==> config.mk <==
export PLATFORM = ihp-sg13g2
export DESIGN_NAME = interrupt_arbiter_flat
export DESIGN_NICKNAME = d
export VERILOG_FILES = /design/src/rtl/csr_types.sv /design/src/rtl/interrupt_arbiter_if.sv /design/src/rtl/interrupt_priority_encoder.sv /design/src/rtl/interrupt_arbiter.sv /design/src/flat_wrapper.sv
export SDC_FILE = /design/constraint.sdc
export NUM_CORES = 1
export LEC_CHECK = 0
export ABC_AREA = 1
export BUFFER_PORTS_ARGS = -buffer_cell sg13g2_buf_4
export CORE_MARGIN = 35
export CORE_UTILIZATION = 25
export CTS_BUF_LIST = sg13g2_buf_16
export DETAILED_ROUTE_END_ITERATION = 10
export SETUP_SLACK_MARGIN = 0.4
export SKIP_LAST_GASP = 1
export SYNTH_ARGS = -nofsm -noshare
export SYNTH_HDL_FRONTEND = slang
export SYNTH_HIERARCHICAL = 1
export SYNTH_SLANG_ARGS = --single-unit
export TNS_END_PERCENT = 30
==> constraint.sdc <==
create_clock -name clk -period 1.65 [get_ports clk]
set_input_delay 0.2475 -clock clk [delete_from_list [all_inputs] [get_ports clk]]
set_output_delay 0.2475 -clock clk [all_outputs]
set_load 0.01 [all_outputs]
==> src/rtl/csr_types.sv <==
// Interrupt cause codes, mip/mie bit positions, privilege encodings and the fixed
// interrupt priority order shared by the interrupt arbiter blocks.
package csr_types;

    typedef logic [4:0] exception_code_t;

    localparam exception_code_t CauseSsi = 5'd1;
    localparam exception_code_t CauseMsi = 5'd3;
    localparam exception_code_t CauseSti = 5'd5;
    localparam exception_code_t CauseMti = 5'd7;
    localparam exception_code_t CauseSei = 5'd9;
    localparam exception_code_t CauseMei = 5'd11;

    localparam int unsigned IrqSsi = 1;
    localparam int unsigned IrqMsi = 3;
    localparam int unsigned IrqSti = 5;
    localparam int unsigned IrqMti = 7;
    localparam int unsigned IrqSei = 9;
    localparam int unsigned IrqMei = 11;

    // Interrupt bits that exist at all, and the subset that exists without S-mode.
    localparam logic [11:0] IrqMaskAll = 12'hAAA;
    localparam logic [11:0] IrqMaskM   = 12'h888;

    localparam logic [1:0] PrivU = 2'd0;
    localparam logic [1:0] PrivS = 2'd1;
    localparam logic [1:0] PrivM = 2'd3;

    // Entry 0 is the highest priority; bit position equals cause code.
    localparam int unsigned NumIrq = 6;
    localparam logic [3:0] IrqPriority [NumIrq] = '{4'd11, 4'd3, 4'd7, 4'd9, 4'd1, 4'd5};

endpackage

==> src/rtl/interrupt_arbiter_if.sv <==
// Handshake bundle between the CSR unit / gc unit (master) and the interrupt arbiter (slave).
interface interrupt_arbiter_if;
    import csr_types::*;

    logic [11:0]     mip;
    logic [11:0]     mie;
    logic [11:0]     mideleg;
    logic            mstatus_mie;
    logic            mstatus_sie;
    logic [1:0]      privilege;
    logic            interrupt_take;
    logic            interrupt_pending;
    exception_code_t interrupt_cause;
    logic            interrupt_to_s;
    logic            wfi_wake;

    modport master (
        output mip, mie, mideleg, mstatus_mie, mstatus_sie, privilege, interrupt_take,
        input  interrupt_pending, interrupt_cause, interrupt_to_s, wfi_wake
    );

    modport slave (
        input  mip, mie, mideleg, mstatus_mie, mstatus_sie, privilege, interrupt_take,
        output interrupt_pending, interrupt_cause, interrupt_to_s, wfi_wake
    );
endinterface

==> src/rtl/interrupt_priority_encoder.sv <==
// Combinational fixed-priority pick over a fully qualified 12-bit eligible mask.
module interrupt_priority_encoder
    import csr_types::*;
(
    input  logic [11:0]     eligible,
    input  logic [11:0]     s_level,
    output exception_code_t cause,
    output logic            target_s,
    output logic            valid
);

    // Walk from lowest to highest priority so the highest eligible bit is written last.
    always_comb begin
        cause    = '0;
        target_s = 1'b0;
        valid    = 1'b0;
        for (int i = NumIrq - 1; i >= 0; i--) begin
            if (eligible[IrqPriority[i]]) begin
                cause    = {1'b0, IrqPriority[i]};
                target_s = s_level[IrqPriority[i]];
                valid    = 1'b1;
            end
        end
    end

endmodule

==> src/rtl/interrupt_arbiter.sv <==
// Qualifies pending interrupts and hands one frozen request at a time to the gc unit.
module interrupt_arbiter
    import csr_types::*;
#(
    parameter bit INCLUDE_S_MODE = 1'b0
) (
    input logic                clk,
    input logic                rst,
    interrupt_arbiter_if.slave bus
);

    typedef enum logic [1:0] {StIdle, StArmed, StCooldown} state_e;

    state_e          state_q;
    logic [11:0]     irq_mask;
    logic [11:0]     s_level;
    logic [11:0]     local_en;
    logic [11:0]     enabled;
    logic            m_global_en;
    logic            s_global_en;
    exception_code_t enc_cause;
    logic            enc_to_s;
    logic            enc_valid;

    assign irq_mask = INCLUDE_S_MODE ? IrqMaskAll : IrqMaskM;
    assign s_level  = INCLUDE_S_MODE ? (bus.mideleg & IrqMaskAll) : 12'h000;
    assign local_en = bus.mip & bus.mie & irq_mask;

    assign m_global_en = (bus.privilege != PrivM) || bus.mstatus_mie;
    // Privilege 2 is reserved; it is above S, so S-level bits stay masked there.
    assign s_global_en = (bus.privilege == PrivU) ||
                         ((bus.privilege == PrivS) && bus.mstatus_sie);

    assign enabled = local_en & ((~s_level & {12{m_global_en}}) |
                                 (s_level & {12{s_global_en}}));

    interrupt_priority_encoder u_encoder (
        .eligible (enabled),
        .s_level  (s_level),
        .cause    (enc_cause),
        .target_s (enc_to_s),
        .valid    (enc_valid)
    );

    always_ff @(posedge clk) begin
        if (!rst) begin
            state_q               <= StIdle;
            bus.interrupt_pending <= 1'b0;
            bus.interrupt_cause   <= '0;
            bus.interrupt_to_s    <= 1'b0;
            bus.wfi_wake          <= 1'b0;
        end else begin
            bus.wfi_wake <= |local_en;
            unique case (state_q)
                StIdle: begin
                    if (enc_valid) begin
                        state_q               <= StArmed;
                        bus.interrupt_pending <= 1'b1;
                        bus.interrupt_cause   <= enc_cause;
                        bus.interrupt_to_s    <= enc_to_s;
                    end
                end
                StArmed: begin
                    if (bus.interrupt_take) begin
                        state_q               <= StCooldown;
                        bus.interrupt_pending <= 1'b0;
                    end else if (!enabled[bus.interrupt_cause[3:0]]) begin
                        state_q               <= StIdle;
                        bus.interrupt_pending <= 1'b0;
                    end
                end
                StCooldown: begin
                    state_q <= StIdle;
                end
                default: begin
                    state_q               <= StIdle;
                    bus.interrupt_pending <= 1'b0;
                end
            endcase
        end
    end

    take_only_when_armed: assert property (@(posedge clk) disable iff (!rst)
        bus.interrupt_take |-> (state_q == StArmed));

endmodule

==> src/flat_wrapper.sv <==
// flat-port wrapper written by rule: the top's interface ports become plain ports
module interrupt_arbiter_flat import csr_types::*;
#(
    parameter bit INCLUDE_S_MODE = 1'b0
)
  (clk, rst, bus_mip, bus_mie, bus_mideleg, bus_mstatus_mie, bus_mstatus_sie, bus_privilege, bus_interrupt_take, bus_interrupt_pending, bus_interrupt_cause, bus_interrupt_to_s, bus_wfi_wake);
  interrupt_arbiter_if bus_i ();
  input logic clk;
  input logic rst;
  input wire logic [$bits(bus_i.mip)-1:0] bus_mip;
  input wire logic [$bits(bus_i.mie)-1:0] bus_mie;
  input wire logic [$bits(bus_i.mideleg)-1:0] bus_mideleg;
  input wire logic [$bits(bus_i.mstatus_mie)-1:0] bus_mstatus_mie;
  input wire logic [$bits(bus_i.mstatus_sie)-1:0] bus_mstatus_sie;
  input wire logic [$bits(bus_i.privilege)-1:0] bus_privilege;
  input wire logic [$bits(bus_i.interrupt_take)-1:0] bus_interrupt_take;
  output wire logic [$bits(bus_i.interrupt_pending)-1:0] bus_interrupt_pending;
  output wire logic [$bits(bus_i.interrupt_cause)-1:0] bus_interrupt_cause;
  output wire logic [$bits(bus_i.interrupt_to_s)-1:0] bus_interrupt_to_s;
  output wire logic [$bits(bus_i.wfi_wake)-1:0] bus_wfi_wake;
  assign bus_i.mip = bus_mip;
  assign bus_i.mie = bus_mie;
  assign bus_i.mideleg = bus_mideleg;
  assign bus_i.mstatus_mie = bus_mstatus_mie;
  assign bus_i.mstatus_sie = bus_mstatus_sie;
  assign bus_i.privilege = bus_privilege;
  assign bus_i.interrupt_take = bus_interrupt_take;
  assign bus_interrupt_pending = bus_i.interrupt_pending;
  assign bus_interrupt_cause = bus_i.interrupt_cause;
  assign bus_interrupt_to_s = bus_i.interrupt_to_s;
  assign bus_wfi_wake = bus_i.wfi_wake;
  interrupt_arbiter #(.INCLUDE_S_MODE(INCLUDE_S_MODE)) u_core (.clk(clk), .rst(rst), .bus(bus_i));
endmodule
==> ihp-sg13g2_excerpts/config.mk <==
# Some lines of ihp-sg13g2/config.mk
# A value set with ?= is a default, which the design's own settings replace.
export DONT_USE_CELLS += \
sg13g2_lgcp_1 \
sg13g2_sighold \
sg13g2_slgcp_1 \
sg13g2_dfrbp_2
export MIN_ROUTING_LAYER    ?= Metal2
export MAX_ROUTING_LAYER    ?= Metal5
==> ihp-sg13g2_excerpts/tech.lef <==
# Some lines of ihp-sg13g2/lef/sg13g2_tech.lef
LAYER Metal2
  TYPE ROUTING ;
  DIRECTION VERTICAL ;
  PITCH 0.48 ;
  WIDTH 0.20 ;
END Metal2
LAYER Metal3
  TYPE ROUTING ;
  DIRECTION HORIZONTAL ;
  PITCH 0.42 ;
  WIDTH 0.20 ;
END Metal3
LAYER Metal4
  TYPE ROUTING ;
  DIRECTION VERTICAL ;
  PITCH 0.48 ;
  WIDTH 0.20 ;
END Metal4
LAYER Metal5
  TYPE ROUTING ;
  DIRECTION HORIZONTAL ;
  PITCH 0.42 ;
  WIDTH 0.20 ;
END Metal5
# Some lines of ihp-sg13g2/lef/sg13g2_stdcell.lef
SITE CoreSite
  CLASS CORE ;
  SIZE 0.48 BY 3.78 ;
END CoreSite
==> ihp-sg13g2_excerpts/setRC.tcl <==
# Some lines of ihp-sg13g2/setRC.tcl
# Resistance in kohm and capacitance in pF, per um of wire. Final timing uses extracted values instead.
set_layer_rc -layer Metal2 -resistance 2.53519E-03 -capacitance 1.69121E-04
set_layer_rc -layer Metal3 -resistance 1.54329E-03 -capacitance 1.82832E-04
set_layer_rc -layer Metal4 -resistance 6.31424E-04 -capacitance 1.66454E-04
set_layer_rc -layer Metal5 -resistance 6.84051E-04 -capacitance 8.57431E-05
set_wire_rc -signal -resistance 2.07259E-03 -capacitance 1.73072E-04
set_wire_rc -clock -resistance 2.48603E-03 -capacitance 1.44812E-04
==> ihp-sg13g2_excerpts/cells.lib <==
/* Excerpt of the cell library that the flow read, with its values unchanged. It holds, for a
   selection of cell families, the type with the most total area after synthesis of run 1. It also
   covers part of the worst setup path after layout of run 1. Delay tables are given for some arcs
   of that path, cut to the rows and columns near its slews and loads. Of an arc's conditions, only
   those that set its delay on the path are kept. Everything else is left out. */
/* ihp-sg13g2/lib/sg13g2_stdcell_typ_1p20V_25C.lib */
library (sg13g2_stdcell_typ_1p20V_25C) {
  delay_model : table_lookup;
  capacitive_load_unit (1,pf);
  leakage_power_unit : "1pW";
  time_unit : "1ns";
  voltage_unit : "1V";
  input_threshold_pct_fall : 50;
  input_threshold_pct_rise : 50;
  nom_temperature : 25;
  nom_voltage : 1.2;
  output_threshold_pct_fall : 50;
  output_threshold_pct_rise : 50;
  slew_lower_threshold_pct_fall : 20;
  slew_lower_threshold_pct_rise : 20;
  slew_upper_threshold_pct_fall : 80;
  slew_upper_threshold_pct_rise : 80;
  operating_conditions (sg13g2_stdcell_typ_1p20V_25C) {
    process : 1;
    temperature : 25;
    voltage : 1.2;
  }
  lu_table_template (TIMING_DELAY_7x7ds1) {
    variable_1 : input_net_transition;
    variable_2 : total_output_net_capacitance;
  }
  cell (sg13g2_a21oi_1) {
    area : 9.072;
    cell_leakage_power : 114.477;
    pin (Y) {
      direction : "output";
      function : "!((A1*A2)+B1)";
      max_capacitance : 0.3;
      timing () {
        related_pin : "B1";
        timing_sense : negative_unate;
        timing_type : combinational;
        when : "(A1 * !A2)";
        cell_rise (TIMING_DELAY_7x7ds1) {
          index_1 ("0.0186, 0.0966");
          index_2 ("0.001, 0.0234");
          values ( \
            "0.0442518, 0.177882", \
            "0.0714742, 0.213119" \
          );
        }
      }
    }
    pin (A1) {
      direction : "input";
      capacitance : 0.00301392;
    }
    pin (A2) {
      direction : "input";
      capacitance : 0.00304949;
    }
    pin (B1) {
      direction : "input";
      capacitance : 0.00287829;
    }
  }
  cell (sg13g2_buf_4) {
    area : 14.5152;
    pin (X) {
      direction : "output";
      function : "A";
      max_capacitance : 1.2;
      timing () {
        related_pin : "A";
        timing_sense : positive_unate;
        timing_type : combinational;
        cell_rise (TIMING_DELAY_7x7ds1) {
          index_1 ("0.0186, 0.0966");
          index_2 ("0.001, 0.0936");
          values ( \
            "0.0708627, 0.146472", \
            "0.112562, 0.189354" \
          );
        }
      }
    }
    pin (A) {
      direction : "input";
      capacitance : 0.00370215;
    }
  }
  cell (sg13g2_dfrbpq_1) {
    area : 48.9888;
    cell_leakage_power : 510.516;
    pin (Q) {
      direction : "output";
      function : "IQ";
      max_capacitance : 0.3;
    }
    pin (CLK) {
      direction : "input";
      capacitance : 0.00276968;
    }
    pin (D) {
      direction : "input";
      capacitance : 0.00141962;
    }
    pin (RESET_B) {
      direction : "input";
      capacitance : 0.00508666;
    }
    ff (IQ,IQN) {
      clear : "RESET_B'";
      clocked_on : "CLK";
      next_state : "D";
    }
  }
  cell (sg13g2_inv_1) {
    area : 5.4432;
    cell_leakage_power : 63.0032;
    pin (Y) {
      direction : "output";
      function : "!(A)";
      max_capacitance : 0.3;
    }
    pin (A) {
      direction : "input";
      capacitance : 0.00286745;
    }
  }
  cell (sg13g2_nand2_1) {
    area : 7.2576;
    cell_leakage_power : 81.2456;
    pin (Y) {
      direction : "output";
      function : "!(A*B)";
      max_capacitance : 0.3;
    }
    pin (A) {
      direction : "input";
      capacitance : 0.00288593;
    }
    pin (B) {
      direction : "input";
      capacitance : 0.00297812;
    }
  }
  cell (sg13g2_nand2b_2) {
    area : 14.5152;
    pin (Y) {
      direction : "output";
      function : "!(!A_N*B)";
      max_capacitance : 0.6;
      timing () {
        related_pin : "B";
        timing_sense : negative_unate;
        timing_type : combinational;
        cell_rise (TIMING_DELAY_7x7ds1) {
          index_1 ("0.0186, 0.0966");
          index_2 ("0.001, 0.0468");
          values ( \
            "0.0202435, 0.0865096", \
            "0.0386663, 0.129232" \
          );
        }
      }
    }
    pin (A_N) {
      direction : "input";
      capacitance : 0.00219968;
    }
    pin (B) {
      direction : "input";
      capacitance : 0.00561566;
    }
  }
  cell (sg13g2_nor2_2) {
    area : 10.8864;
    pin (Y) {
      direction : "output";
      function : "!(A+B)";
      max_capacitance : 0.3;
      timing () {
        related_pin : "B";
        timing_sense : negative_unate;
        timing_type : combinational;
        cell_rise (TIMING_DELAY_7x7ds1) {
          index_1 ("0.0186, 0.0966");
          index_2 ("0.001, 0.0234");
          values ( \
            "0.0310609, 0.0993172", \
            "0.0515849, 0.133242" \
          );
        }
      }
    }
    pin (A) {
      direction : "input";
      capacitance : 0.00580332;
    }
    pin (B) {
      direction : "input";
      capacitance : 0.00560432;
    }
  }
  cell (sg13g2_o21ai_1) {
    area : 9.072;
    pin (Y) {
      direction : "output";
      function : "!((A1+A2)*B1)";
      max_capacitance : 0.3;
      timing () {
        related_pin : "A1";
        timing_sense : negative_unate;
        timing_type : combinational;
        cell_fall (TIMING_DELAY_7x7ds1) {
          index_1 ("0.0186, 0.0966, 0.174");
          index_2 ("0.001, 0.0234");
          values ( \
            "0.0463427, 0.141384", \
            "0.0732122, 0.176555", \
            "0.089886, 0.206298" \
          );
        }
      }
    }
    pin (A1) {
      direction : "input";
      capacitance : 0.00337155;
    }
    pin (A2) {
      direction : "input";
      capacitance : 0.0033406;
    }
    pin (B1) {
      direction : "input";
      capacitance : 0.00320963;
    }
  }
}
# [Use of the excerpt's cells after synthesis of run 1]
[synth_cell_usage] cell="dfrbpq_1" n=10 area_um2=489.9
[synth_cell_usage] cell="nand2_1" n=14 area_um2=101.6
[synth_cell_usage] cell="a21oi_1" n=10 area_um2=90.7
[synth_cell_usage] cell="inv_1" n=14 area_um2=76.2
[synth_cell_usage] cell="o21ai_1" n=7 area_um2=63.5
[synth_cell_usage] cell="nor2_2" n=4 area_um2=43.5
[synth_cell_usage] cell="buf_4" n=1 area_um2=14.5
[synth_cell_usage] cell="nand2b_2" n=1 area_um2=14.5
[synth_cell_usage] cell="other types (16)" n=31 area_um2=284.9
[synth_cell_usage] cell="all cells" n=92 area_um2=1179.4

# [Worst setup path after layout of run 1, arc by arc]
# With extracted wires. A load is pins plus wire; the timer also models wire resistance, so a delay can differ from the table's value at that load.
[layout_path_start] path_type="input -> register" input_arrival_ns=0.2475
[layout_arcs] cell="buf_4" arc="A -> X" edge_in_out="rise -> rise" input_wire_delay_ns=0.0001 in_slew_ns=0.0002 output_load_pF=0.0045 cell_delay_ns=0.0639
[layout_arcs] cell="nand3_1" arc="B -> Y" edge_in_out="rise -> fall" input_wire_delay_ns=0.0000 in_slew_ns=0.0216 output_load_pF=0.0045 cell_delay_ns=0.0757
[layout_arcs] cell="buf_4" arc="A -> X" edge_in_out="fall -> fall" input_wire_delay_ns=0.0000 in_slew_ns=0.0601 output_load_pF=0.0220 cell_delay_ns=0.0970
[layout_arcs] cell="nand2b_2" arc="B -> Y" edge_in_out="fall -> rise" input_wire_delay_ns=0.0003 in_slew_ns=0.0318 output_load_pF=0.0161 cell_delay_ns=0.0466
[layout_arcs] cell="inv_2" arc="A -> Y" edge_in_out="rise -> fall" input_wire_delay_ns=0.0002 in_slew_ns=0.0494 output_load_pF=0.0142 cell_delay_ns=0.0428
[layout_arcs] cell="nor2_2" arc="B -> Y" edge_in_out="fall -> rise" input_wire_delay_ns=0.0002 in_slew_ns=0.0320 output_load_pF=0.0074 cell_delay_ns=0.0548
[layout_arcs] cell="nand4_1" arc="B -> Y" edge_in_out="rise -> fall" input_wire_delay_ns=0.0000 in_slew_ns=0.0490 output_load_pF=0.0104 cell_delay_ns=0.1571
[layout_arcs] cell="nand3b_1" arc="C -> Y" edge_in_out="fall -> rise" input_wire_delay_ns=0.0001 in_slew_ns=0.1458 output_load_pF=0.0113 cell_delay_ns=0.1144
[layout_arcs] cell="buf_4" arc="A -> X" edge_in_out="rise -> rise" input_wire_delay_ns=0.0001 in_slew_ns=0.0854 output_load_pF=0.0353 cell_delay_ns=0.1348
[layout_arcs] cell="o21ai_1" arc="A1 -> Y" edge_in_out="rise -> fall" input_wire_delay_ns=0.0001 in_slew_ns=0.0520 output_load_pF=0.0058 cell_delay_ns=0.0791
[layout_arcs] cell="a21oi_1" arc="B1 -> Y" edge_in_out="fall -> rise" input_wire_delay_ns=0.0001 in_slew_ns=0.0550 output_load_pF=0.0018 cell_delay_ns=0.0616
[layout_path_end] arrival_ns=1.1767 required_time_ns=1.6462 slack_ns=0.4695

==> reports/summary.txt, run 1 <==
Distinct cells, synth - 24
count of final setup violators - 0
setup slack after layout - 0.4695 ns
CTS Buf Count - 3
Yosys Warn Count - 5
Worst Path Max Fanout - 8
reg2reg end - u_core/bus.interrupt_pending
reg2reg start - u_core/bus.interrupt_cause[0]
All-Layer GR Usage - 1.778%
Netlist Area Pre-Place - 1179 um2
Post-Route WL - 2.639 mm
routed wl Metal3 - 999 um
Final Util - 42.70%
commonest cells in the netlist - inv_1, nand2_1, a21oi_1, dfrbpq_1, o21ai_1
Wirelength per Cell - 18.08 um
via count - 640
Worst-Skew Late Latency - 0.12 ns
max-fanout violation count - 0
initial antenna violation count - 0
crit-path max cell delay - 0.16 ns
CTS tree - done
top post-synthesis cells by area - dfrbpq_1, nand2_1, a21oi_1
CTS max path bufs - 2
first-pass GRT wire length - 3.909 mm
chip height - 138.7 um
crit path cell chain - buf_4 > nand3_1 > buf_4 > nand2b_2 > inv_2 > nor2_2 > nand4_1 > nand3b_1 > buf_4 > o21ai_1 > a21oi_1
R2R depth - 8
slowest cell on the critical path - nand4_1
CP required - 1.65 ns
#FFs+latches synth - 10
worst vdd ir - 0.7042 mV
Worst Min Path Start - u_core/bus.interrupt_to_s
vias in the first global route - 651
Slew Limit Headroom - 94.18%
Iter 0 DRT Violations - 21
Worst EP arrival - 1.18 ns
FF+latch area - 489.9 um2
max frequency - 847.1 MHz
DP Area - 1606 um2
CTS Sinks - 10
post-route ant nets - 0
CP Capture Type - register
Metal4 wire length - 9 um
Final min period - 1.180 ns
Pleak - 171.0 nW
Ports - 51
H-tree depth - 1
DR pass1 iterations - 4
crit path launch type - input pin
worst hold path cell count - 2
Starting Density - 26.74%
Max Slew Vio Count - 0
fill count - 280
Syn Inst Count - 92
Inserted Diodes - 0
unrepaired setup endpoints after global routing - true
largest net degree at the start of global routing - 9
HP Class - reg2reg
global placement routability congestion - 0.4802
Max Cap Violations - 0
grt ovf - 0
clock slew at reported path FFs - 0.02 ns
share of layout cells above drive strength 1 - 28.77%
cell taking the most area after synthesis - dfrbpq_1
DP Worst Slack - 0.1345 ns
nets - 191
Well Taps - 0
worst slew pin tran - 0.1458 ns
status - finished, final reports clean
WL Metal2 - 1.630 mm
Synth Flop Type - dfrbpq_1
cell repeated most along the worst path - buf_4
WHS - 0.2890 ns
total negative slack - 0 ns
Port Buffer Count - 19
Layout Skew - 0.0003931 ns
synthesized area per cell - 12.82 um2
area occupied by multi-input gates - 526.2 um2
die span in x - 138.7 um
top cell type's share of synthesized area - 41.54%
DP HPWL - 2.142 mm
Area Overhead vs Synth - 59.69%
Crit Path Class - in2reg
# rows - 17
number of remaining DRC errors - 0
Final Cycle Share - 71.54%
CTS Root Cell - buf_16
part of the Yosys area used for sequential elements - 41.54%
PwrDens - 444.4 nW/um2
core area - 4411 um2
Fin. Hold Viols - 0
Vias/cell - 4.384
worst reg2reg setup slack - 0.81 ns
Die Footprint - 19230 um2
final instance area - 1883 um2
endpoint of the worst hold path - u_core/bus.interrupt_to_s
cts hold-fix bufs - 0
-- worst max-delay path, delay by kind of cell --
family / cells / cell delay (ns)
simple gates: 5 / 0.45
compound gates: 2 / 0.14
buf+inv: 4 / 0.33
-- metal layers --
| layer | global-route usage [%] | vias to the layer above | part of all wire (%) |
|---|---|---|---|
| Metal3 | 2.796 | 4 | 38 |
| Metal4 | 0 | 0 | 0.34 |
| Metal1 | - | 373 | - |
| Metal5 | 0 | - | 0 |
| Metal2 | 4.485 | 263 | 62 |
-- logic make-up after synthesis --
logic type	count (synthesis)	share of synthesized area, %
and+or+nand+nor	38	29.08
DFF	10	41.54
other	3	1.846
buffers and inverters	22	12.15
AOI/OAI and AO/OA	19	15.38
-- per-stage QoR --
| stage | power, mW | cells |
|---|---|---|
| CTS | 0.8273 | 141 |
| floorplan | 0.4311 | 115 |
| global route | 0.8629 | 146 |
| global placement | 0.4807 | 133 |
| detailed placement | 0.4825 | 133 |
| finish | 0.8369 | 146 |
-- layout make-up --
type                    count  area share (%)
clock buffers               3           7.225
inverters                  18           6.166
multi-input cells          57           27.94
flip-flops and latches     10           26.01
tie cells                  26           10.02
repair buffers             32           22.64
-- registers in the layout (all words and copies together) (netlist names) --
| signal | count |
|---|---|
| u_core/bus.interrupt_cause | 5 |
| u_core/state_q | 2 |
| u_core/bus.interrupt_pending | 1 |
| u_core/bus.interrupt_to_s | 1 |
| u_core/bus.wfi_wake | 1 |
-- worst max-delay path by stage --
stage	from	endpoint	slack, ns	cells after the start
floorplan	bus_mstatus_mie	u_core/bus.interrupt_cause[1]	0.40	11
global placement	bus_privilege[1]	u_core/bus.interrupt_cause[2]	0.15	10
detailed placement	bus_mstatus_mie	u_core/bus.interrupt_cause[2]	0.13	11
CTS	bus_mstatus_mie	u_core/bus.interrupt_cause[3]	0.40	12
global route	bus_mstatus_mie	u_core/bus.interrupt_cause[0]	0.36	12
finish	bus_privilege[0]	u_core/bus.interrupt_cause[0]	0.47	11
-- report_power, final --
| part | internal, mW | switching (mW) | total, mW |
|---|---|---|---|
| Combinational | 0.0682 | 0.0614 | 0.130 |
| Clock | 0.264 | 0.0756 | 0.340 |
| Sequential | 0.357 | 0.0104 | 0.367 |
| Total | 0.689 | 0.147 | 0.837 |
-- layout by cell type (no fill, tap or decap), types with 6 or more instances in the layout --
cell      netlist  layout
buf_4           1      19
tielo           2      16
nand2_1        14      14
inv_1          14      12
a21oi_1        10      10
dfrbpq_1       10      10
tiehi           1      10
buf_1           2      10
o21ai_1         7       7
nand3_1         6       6
-- timing repair --
item / in CTS / in global routing
setup buffers: 5 / 5
pin swaps: 3 / 5
endpoints found under the setup margin: 7 / 8
gates resized for setup: 1 / 10
endpoints found under the hold margin: 0 / 0
(Power assumes the default switching activity.)
==> run 2, diff against run 1 <==
- clock period: 1.65 -> 1.16 ns (I/O delays scaled with it)
==> reports/summary.txt, run 2 (same netlist as run 1, synthesis figures left out) <==
Vias/cell - 4.338 (was 4.384)
initial antenna violation count - 0 (unchanged)
Worst EP arrival - 1.06 ns (was 1.18 ns)
reg2reg start - u_core/state_q[0] (was u_core/bus.interrupt_cause[0])
unrepaired setup endpoints after global routing - true (unchanged)
max-fanout violation count - 0 (unchanged)
CTS Buf Count - 3 (unchanged)
Max Slew Vio Count - 0 (unchanged)
vias in the first global route - 677 (was 651)
Final Cycle Share - 91.58%
Final min period - 1.062 ns
most common cell after layout, fill and taps aside - buf_4 (unchanged)
crit path cell chain - buf_16 > inv_8 > nand3_1 > buf_4 > nand2_2 > inv_2 > nor2_2 > nand4_1 > nand3b_1 > buf_2 > buf_1 > a21oi_1 (was buf_4 > nand3_1 > buf_4 > nand2b_2 > inv_2 > nor2_2 > nand4_1 > nand3b_1 > buf_4 > o21ai_1 > a21oi_1)
grt ovf - 0 (unchanged)
Slew Limit Headroom - 94.42% (was 94.18%)
share of layout cells above drive strength 1 - 27.27% (was 28.77%)
status - finished, final reports clean (unchanged)
chip height - 138.7 um (unchanged)
max reg flops - 5 (unchanged)
total power - 1.198 mW (was 0.8369 mW)
CP Capture Type - register (unchanged)
Worst Min Path Start - bus_interrupt_take (was u_core/bus.interrupt_to_s)
CTS Root Cell - buf_16 (unchanged)
crit-path max cell delay - 0.16 ns (about the same)
DP Area - 1671 um2 (was 1606 um2)
die span in x - 138.7 um (unchanged)
worst reg2reg setup slack - 0.30 ns (was 0.81 ns)
DP HPWL - 2.184 mm (was 2.142 mm)
global placement routability congestion - 0.4766 (was 0.4802)
final instance area - 1940 um2 (was 1883 um2)
Worst Path Max Fanout - 5 (was 8)
nets - 199 (was 191)
Port Buffer Count - 19 (unchanged)
number of remaining DRC errors - 0 (unchanged)
first-pass GRT wire length - 4.161 mm (was 3.909 mm)
Fin. Hold Viols - 0 (unchanged)
R2R depth - 8 (unchanged)
Layout Skew - 0.001039 ns (was 0.0003931 ns)
count of final setup violators - 0 (unchanged)
Area Overhead vs Synth - 64.46% (was 59.69%)
H-tree depth - 1 (unchanged)
Iter 0 DRT Violations - 16 (was 21)
fill count - 283 (was 280)
total negative slack - 0 ns (unchanged)
PwrDens - 617.7 nW/um2 (was 444.4 nW/um2)
most frequent cells in the layout - buf_4, buf_1, tielo, nand2_1, inv_1 (was buf_4, tielo, nand2_1, inv_1)
slowest cell on the critical path - nand4_1 (unchanged)
Worst-Skew Late Latency - 0.12 ns (about the same)
worst vdd ir - 0.8996 mV (was 0.7042 mV)
endpoint of the worst hold path - u_core/state_q[1] (was u_core/bus.interrupt_to_s)
CTS max path bufs - 2 (unchanged)
All-Layer GR Usage - 1.975% (was 1.778%)
# rows - 17 (unchanged)
Wirelength per Cell - 17.26 um (was 18.08 um)
clock slew at reported path FFs - 0.02 ns (about the same)
via count - 668 (was 640)
Max Cap Violations - 0 (unchanged)
max frequency - 941.3 MHz
worst hold path cell count - 2 (unchanged)
CTS Sinks - 10 (unchanged)
core area - 4411 um2 (unchanged)
largest net degree at the start of global routing - 9 (unchanged)
Critical path origin - bus_mstatus_mie (was bus_privilege[0])
cts hold-fix bufs - 0 (unchanged)
HP Class - in2reg (was reg2reg)
DR pass1 iterations - 4 (unchanged)
Crit Path Class - in2reg (unchanged)
Post-Route WL - 2.658 mm (was 2.639 mm)
Die Footprint - 19230 um2 (unchanged)
CTS tree - done (unchanged)
worst slew pin tran - 0.1400 ns (was 0.1458 ns)
crit path launch type - input pin (unchanged)
reg2reg end - u_core/bus.interrupt_pending (unchanged)
Well Taps - 0 (unchanged)
Inserted Diodes - 0 (unchanged)
Ports - 51 (unchanged)
biggest regs - u_core/bus.interrupt_cause (5), u_core/state_q (2) (unchanged)
Pleak - 165.9 nW (was 171.0 nW)
Starting Density - 26.74% (unchanged)
most flop-heavy register - u_core/bus.interrupt_cause (unchanged)
Final Util - 43.97% (was 42.70%)
post-route ant nets - 0 (unchanged)
CP required - 1.16 ns (was 1.65 ns)
run 2: layout make-up:
cell class | instances | area, um2 | share of cell area [%]
clock buffers | 3 | 136.1 | 7.016
flip-flops and latches | 10 | 489.9 | 25.26
multi-input cells | 57 | 524.4 | 27.03
tie cells | 26 | 188.7 | 9.729
repair buffers | 40 | 480.8 | 24.79
inverters | 18 | 119.8 | 6.174
run 2: per-stage QoR:
step | hold WS [ns] | setup slack, ns | instances
finish | 0.2246 | 0.09767 | 154
global route | 0.2149 | -0.03497 | 154
CTS | 0.2174 | 0.1075 | 149
detailed placement | 0.2832 | -0.08849 | 141
global placement | 0.2798 | -0.07774 | 141
floorplan | 0.2611 | 0.05654 | 115
run 2: routing by layer:
metal,routed length (um),GRT usage (%),up-vias
Metal1,-,-,392
Metal2,1631,5.282,274
Metal3,1017,2.869,2
Metal4,9,0,0
Metal5,0,0,-
run 2: what timing repair did:
item                                   in CTS  in global routing
setup endpoints to repair                   8                  8
endpoints found under the hold margin       0                  0
gates resized for setup                     4                  1
pin swaps                                   3                  4
setup buffers                               5                  5
run 2: power by group:
| group | switching, mW | internal [mW] | total (mW) |
|---|---|---|---|
| Combinational | 0.0875 | 0.102 | 0.189 |
| Sequential | 0.0150 | 0.508 | 0.523 |
| Clock | 0.110 | 0.376 | 0.486 |
run 2: worst max-delay path by stage:
stage                     slack (ns)  cells past startpoint                             to
final                            0.1                     12  u_core/bus.interrupt_cause[2]
after global routing           -0.03                     12      u_core/bus.interrupt_to_s
after CTS                       0.11                     12      u_core/bus.interrupt_to_s
after detailed placement       -0.09                     10      u_core/bus.interrupt_to_s
after global placement         -0.08                      9      u_core/bus.interrupt_to_s
after floorplan                 0.06                     11  u_core/bus.interrupt_cause[1]
run 2: critical path, delay by kind of cell:
| kind | cells | cell delay, ns |
|---|---|---|
| and+or+nand+nor | 5 | 0.41 |
| AOI/OAI and AO/OA | 1 | 0.06 |
| buffers and inverters | 6 | 0.41 |
==> run 3, diff against run 2 <==
- CORE_AREA: not set -> 35 35 98 101
- CORE_MARGIN: 35 -> not set
- CORE_UTILIZATION: 25 -> not set
- DIE_AREA: not set -> 0 0 133 136
- SYNTH_HIERARCHICAL: 1 -> not set
- TNS_END_PERCENT: 30 -> 10
==> reports/summary.txt, run 3 <==
status - finished, final reports clean (unchanged)
HP Class - in2reg (unchanged)
Layout Skew - 0.0003560 ns (was 0.001039 ns)
core area - 3803 um2 (was 4411 um2)
post-route ant nets - 0 (unchanged)
Comb pwr share - 12.5% (was 15.8%)
FF+latch area - 350.2 um2 (was 489.9 um2)
Final Cycle Share - 69.05% (was 91.58%)
Worst EP arrival - 0.79 ns (was 1.06 ns)
global placement routability congestion - 0.4720 (was 0.4766)
biggest regs - u_core.bus.interrupt_cause (3), u_core.state_q (2) (was u_core/bus.interrupt_cause (5), u_core/state_q (2))
Max Cap Violations - 0 (unchanged)
area occupied by multi-input gates - 328.4 um2 (was 524.4 um2)
Synth Flop Type - dfrbpq_1 (unchanged)
Syn Inst Count - 53 (was 92)
CP required - 1.15 ns (was 1.16 ns)
Pleak - 167.9 nW (was 165.9 nW)
max frequency - 1248 MHz (was 941.3 MHz)
CTS max path bufs - 2 (unchanged)
nets - 129 (was 199)
CP Capture Type - register (unchanged)
total negative slack - 0 ns (unchanged)
worst reg2reg setup slack - 0.36 ns (was 0.30 ns)
CTS tree - done (unchanged)
All-Layer GR Usage - 1.500% (was 1.975%)
Critical path origin - u_core.state_q[1] (was bus_mstatus_mie)
largest net degree at the start of global routing - 8 (was 9)
Crit Path Class - reg2reg (was in2reg)
Well Taps - 0 (unchanged)
switching power total - 0.1564 mW (was 0.2127 mW)
crit path launch type - register (was input pin)
unrepaired setup endpoints after global routing - true (unchanged)
Worst-Skew Late Latency - 0.12 ns (about the same)
worst slew pin tran - 0.1684 ns (was 0.1400 ns)
Clock power frac - 49.3% (was 40.6%)
part of the Yosys area used for sequential elements - 47.61% (was 41.54%)
DP Worst Slack - 0.1880 ns (was -0.08849 ns)
max reg flops - 3 (was 5)
Worst Path Max Fanout - 2 (was 5)
vias in the first global route - 385 (was 677)
number of remaining DRC errors - 0 (unchanged)
CTS Root Cell - buf_16 (unchanged)
most flop-heavy register - u_core.bus.interrupt_cause (was u_core/bus.interrupt_cause)
most common cell after layout, fill and taps aside - buf_4 (unchanged)
max-fanout violation count - 0 (unchanged)
DP HPWL - 1.605 mm (was 2.184 mm)
Iter 0 DRT Violations - 10 (was 16)
#FFs+latches synth - 7 (was 10)
DR pass1 iterations - 3 (was 4)
Distinct cells, synth - 18 (was 24)
top-count cell post-synth - nand2_1
DP Area - 996.1 um2 (was 1671 um2)
# placed instances - 74 (was 141)
Fin. Hold Viols - 0 (unchanged)
fill count - 262 (was 283)
die span in x - 133 um (was 138.7 um)
first-pass GRT wire length - 2.822 mm (was 4.161 mm)
worst setup path end - u_core.bus.interrupt_pending (was u_core/bus.interrupt_cause[2])
Max Slew Vio Count - 0 (unchanged)
Area Overhead vs Synth - 73.30% (was 64.46%)
Wirelength per Cell - 23.29 um (was 17.26 um)
chip height - 136 um (was 138.7 um)
grt ovf - 0 (unchanged)
Yosys Warn Count - 1 (was 5)
worst vdd ir - 7.301 mV (was 0.8996 mV)
count of final setup violators - 0 (unchanged)
clock slew at reported path FFs - 0.02 ns (about the same)
via count - 360 (was 668)
reg2reg start - u_core.state_q[1] (was u_core/state_q[0])
cell taking the most area after synthesis - dfrbpq_1 (unchanged)
Vias/cell - 4.235 (was 4.338)
synthesized area per cell - 13.59 um2 (was 12.82 um2)
Ports - 51 (unchanged)
final instance area - 1248 um2 (was 1940 um2)
Post-Route WL - 1.980 mm (was 2.658 mm)
share of layout cells above drive strength 1 - 51.76% (was 27.27%)
Starting Density - 18.94% (was 26.74%)
most frequent cells in the layout - buf_4, nand2_2, inv_1, tiehi, buf_1 (was buf_4, buf_1, tielo, nand2_1, inv_1)
H-tree depth - 1 (unchanged)
Finished Layout Cells - 85 (was 154)
top post-synthesis cells by area - dfrbpq_1, nand2_1, a21oi_1 (unchanged)
sequential power share - 38.2% (was 43.6%)
CTS Sinks - 7 (was 10)
Final min period - 0.8010 ns (was 1.062 ns)
reg2reg end - u_core.bus.interrupt_pending (was u_core/bus.interrupt_pending)
CTS Buf Count - 3 (unchanged)
commonest cells in the netlist - nand2_1, inv_1, dfrbpq_1 (was inv_1, nand2_1, a21oi_1, dfrbpq_1, o21ai_1)
cts hold-fix bufs - 0 (unchanged)
Die Footprint - 18090 um2 (was 19230 um2)
Inserted Diodes - 0 (unchanged)
Final Util - 32.82% (was 43.97%)
top cell type's share of synthesized area - 47.61% (was 41.54%)
R2R depth - 9 (was 8)
worst hold path cell count - 3 (was 2)
Slew Limit Headroom - 93.28% (was 94.42%)
Netlist Area Pre-Place - 720.3 um2 (was 1179 um2)
setup slack after layout - 0.3590 ns (was 0.09767 ns)
initial antenna violation count - 0 (unchanged)
Port Buffer Count - 17 (was 19)
Sw Share - 16.41% (was 17.75%)
# rows - 16 (was 17)
PwrDens - 763.3 nW/um2 (was 617.7 nW/um2)
Pint - 0.7963 mW (was 0.9853 mW)
run 3: changes by cell type in the layout (fill, tap and decap cells not counted), moves of 4 or more:
cell / delta
tielo: -14
dfrbpq_1: -7
nand3_1: -4
o21ai_1: -7
inv_1: -5
nand2_2: +6
a21oi_1: -8
buf_1: -11
nand2_1: -9
dfrbpq_2: +4
run 3: worst max-delay path, stage by stage, from the launching register on:
cell and delay (ns):
dfrbpq_2 0.18, inv_2 0.03, nand2_2 0.05, nor2_2 0.07, nand2_2 0.06, a21oi_2 0.07, nand2_2 0.07, nand2_2 0.04
nand2_2 0.05, a21oi_2 0.05
run 3: repair_timing:
action,in CTS,in global routing
endpoints found under the setup margin,5,4
gates resized for setup,0,16
setup buffers,1,6
pin swaps,1,2
run 3: cell type report:
cell class / count / area share, %
clock buffers: 3 / 10.90
clock inverters: 1 / 0.4360
inverters: 9 / 4.651
multi-input cells: 32 / 26.31
flip-flops and latches: 7 / 28.05
tie cells: 9 / 5.233
repair buffers: 24 / 24.42
run 3: stage by stage:
| stage | hold WS [ns] | total power, mW |
|---|---|---|
| floorplan | 0.2733 | 0.4063 |
| global placement | 0.2936 | 0.4568 |
| detailed placement | 0.3044 | 0.4598 |
| CTS | 0.2162 | 0.9362 |
| global route | 0.2467 | 0.9841 |
| finish | 0.2475 | 0.9529 |
run 3: per-layer routing:
metal	GRT usage [%]	wire length [um]	up-vias	part of all wire [%]
Metal1	-	-	219	-
Metal5	0	0	-	0
Metal2	4.234	1313	141	66
Metal4	0	0	0	0
Metal3	2.032	666	0	34
run 3: worst min-delay path by stage:
stage | from | to | slack (ns)
after floorplan | bus_interrupt_take | u_core.state_q[1] | 0.27
after global placement | u_core.state_q[0] | u_core.state_q[1] | 0.29
after detailed placement | u_core.bus.interrupt_pending | u_core.bus.interrupt_pending | 0.30
after CTS | bus_interrupt_take | u_core.state_q[1] | 0.22
after global routing | bus_interrupt_take | u_core.state_q[1] | 0.25
final | bus_interrupt_take | u_core.state_q[1] | 0.25
run 3: logic make-up after synthesis:
| group | count (synthesis) | synth area share (%) |
|---|---|---|
| other cells | 2 | 2.015 |
| simple gates | 27 | 33.50 |
| buf+inv | 12 | 10.58 |
| compound gates | 5 | 6.297 |
| flops | 7 | 47.61 |
run 3: power groups by stage:
stage                     Clock [mW]  Sequential [mW]  Combinational (mW)
final                          0.470            0.364               0.119
after global routing           0.487            0.365               0.132
after global placement             0            0.361              0.0958
after detailed placement           0            0.362              0.0979
after CTS                      0.473            0.360               0.103
after floorplan                    0            0.362              0.0439
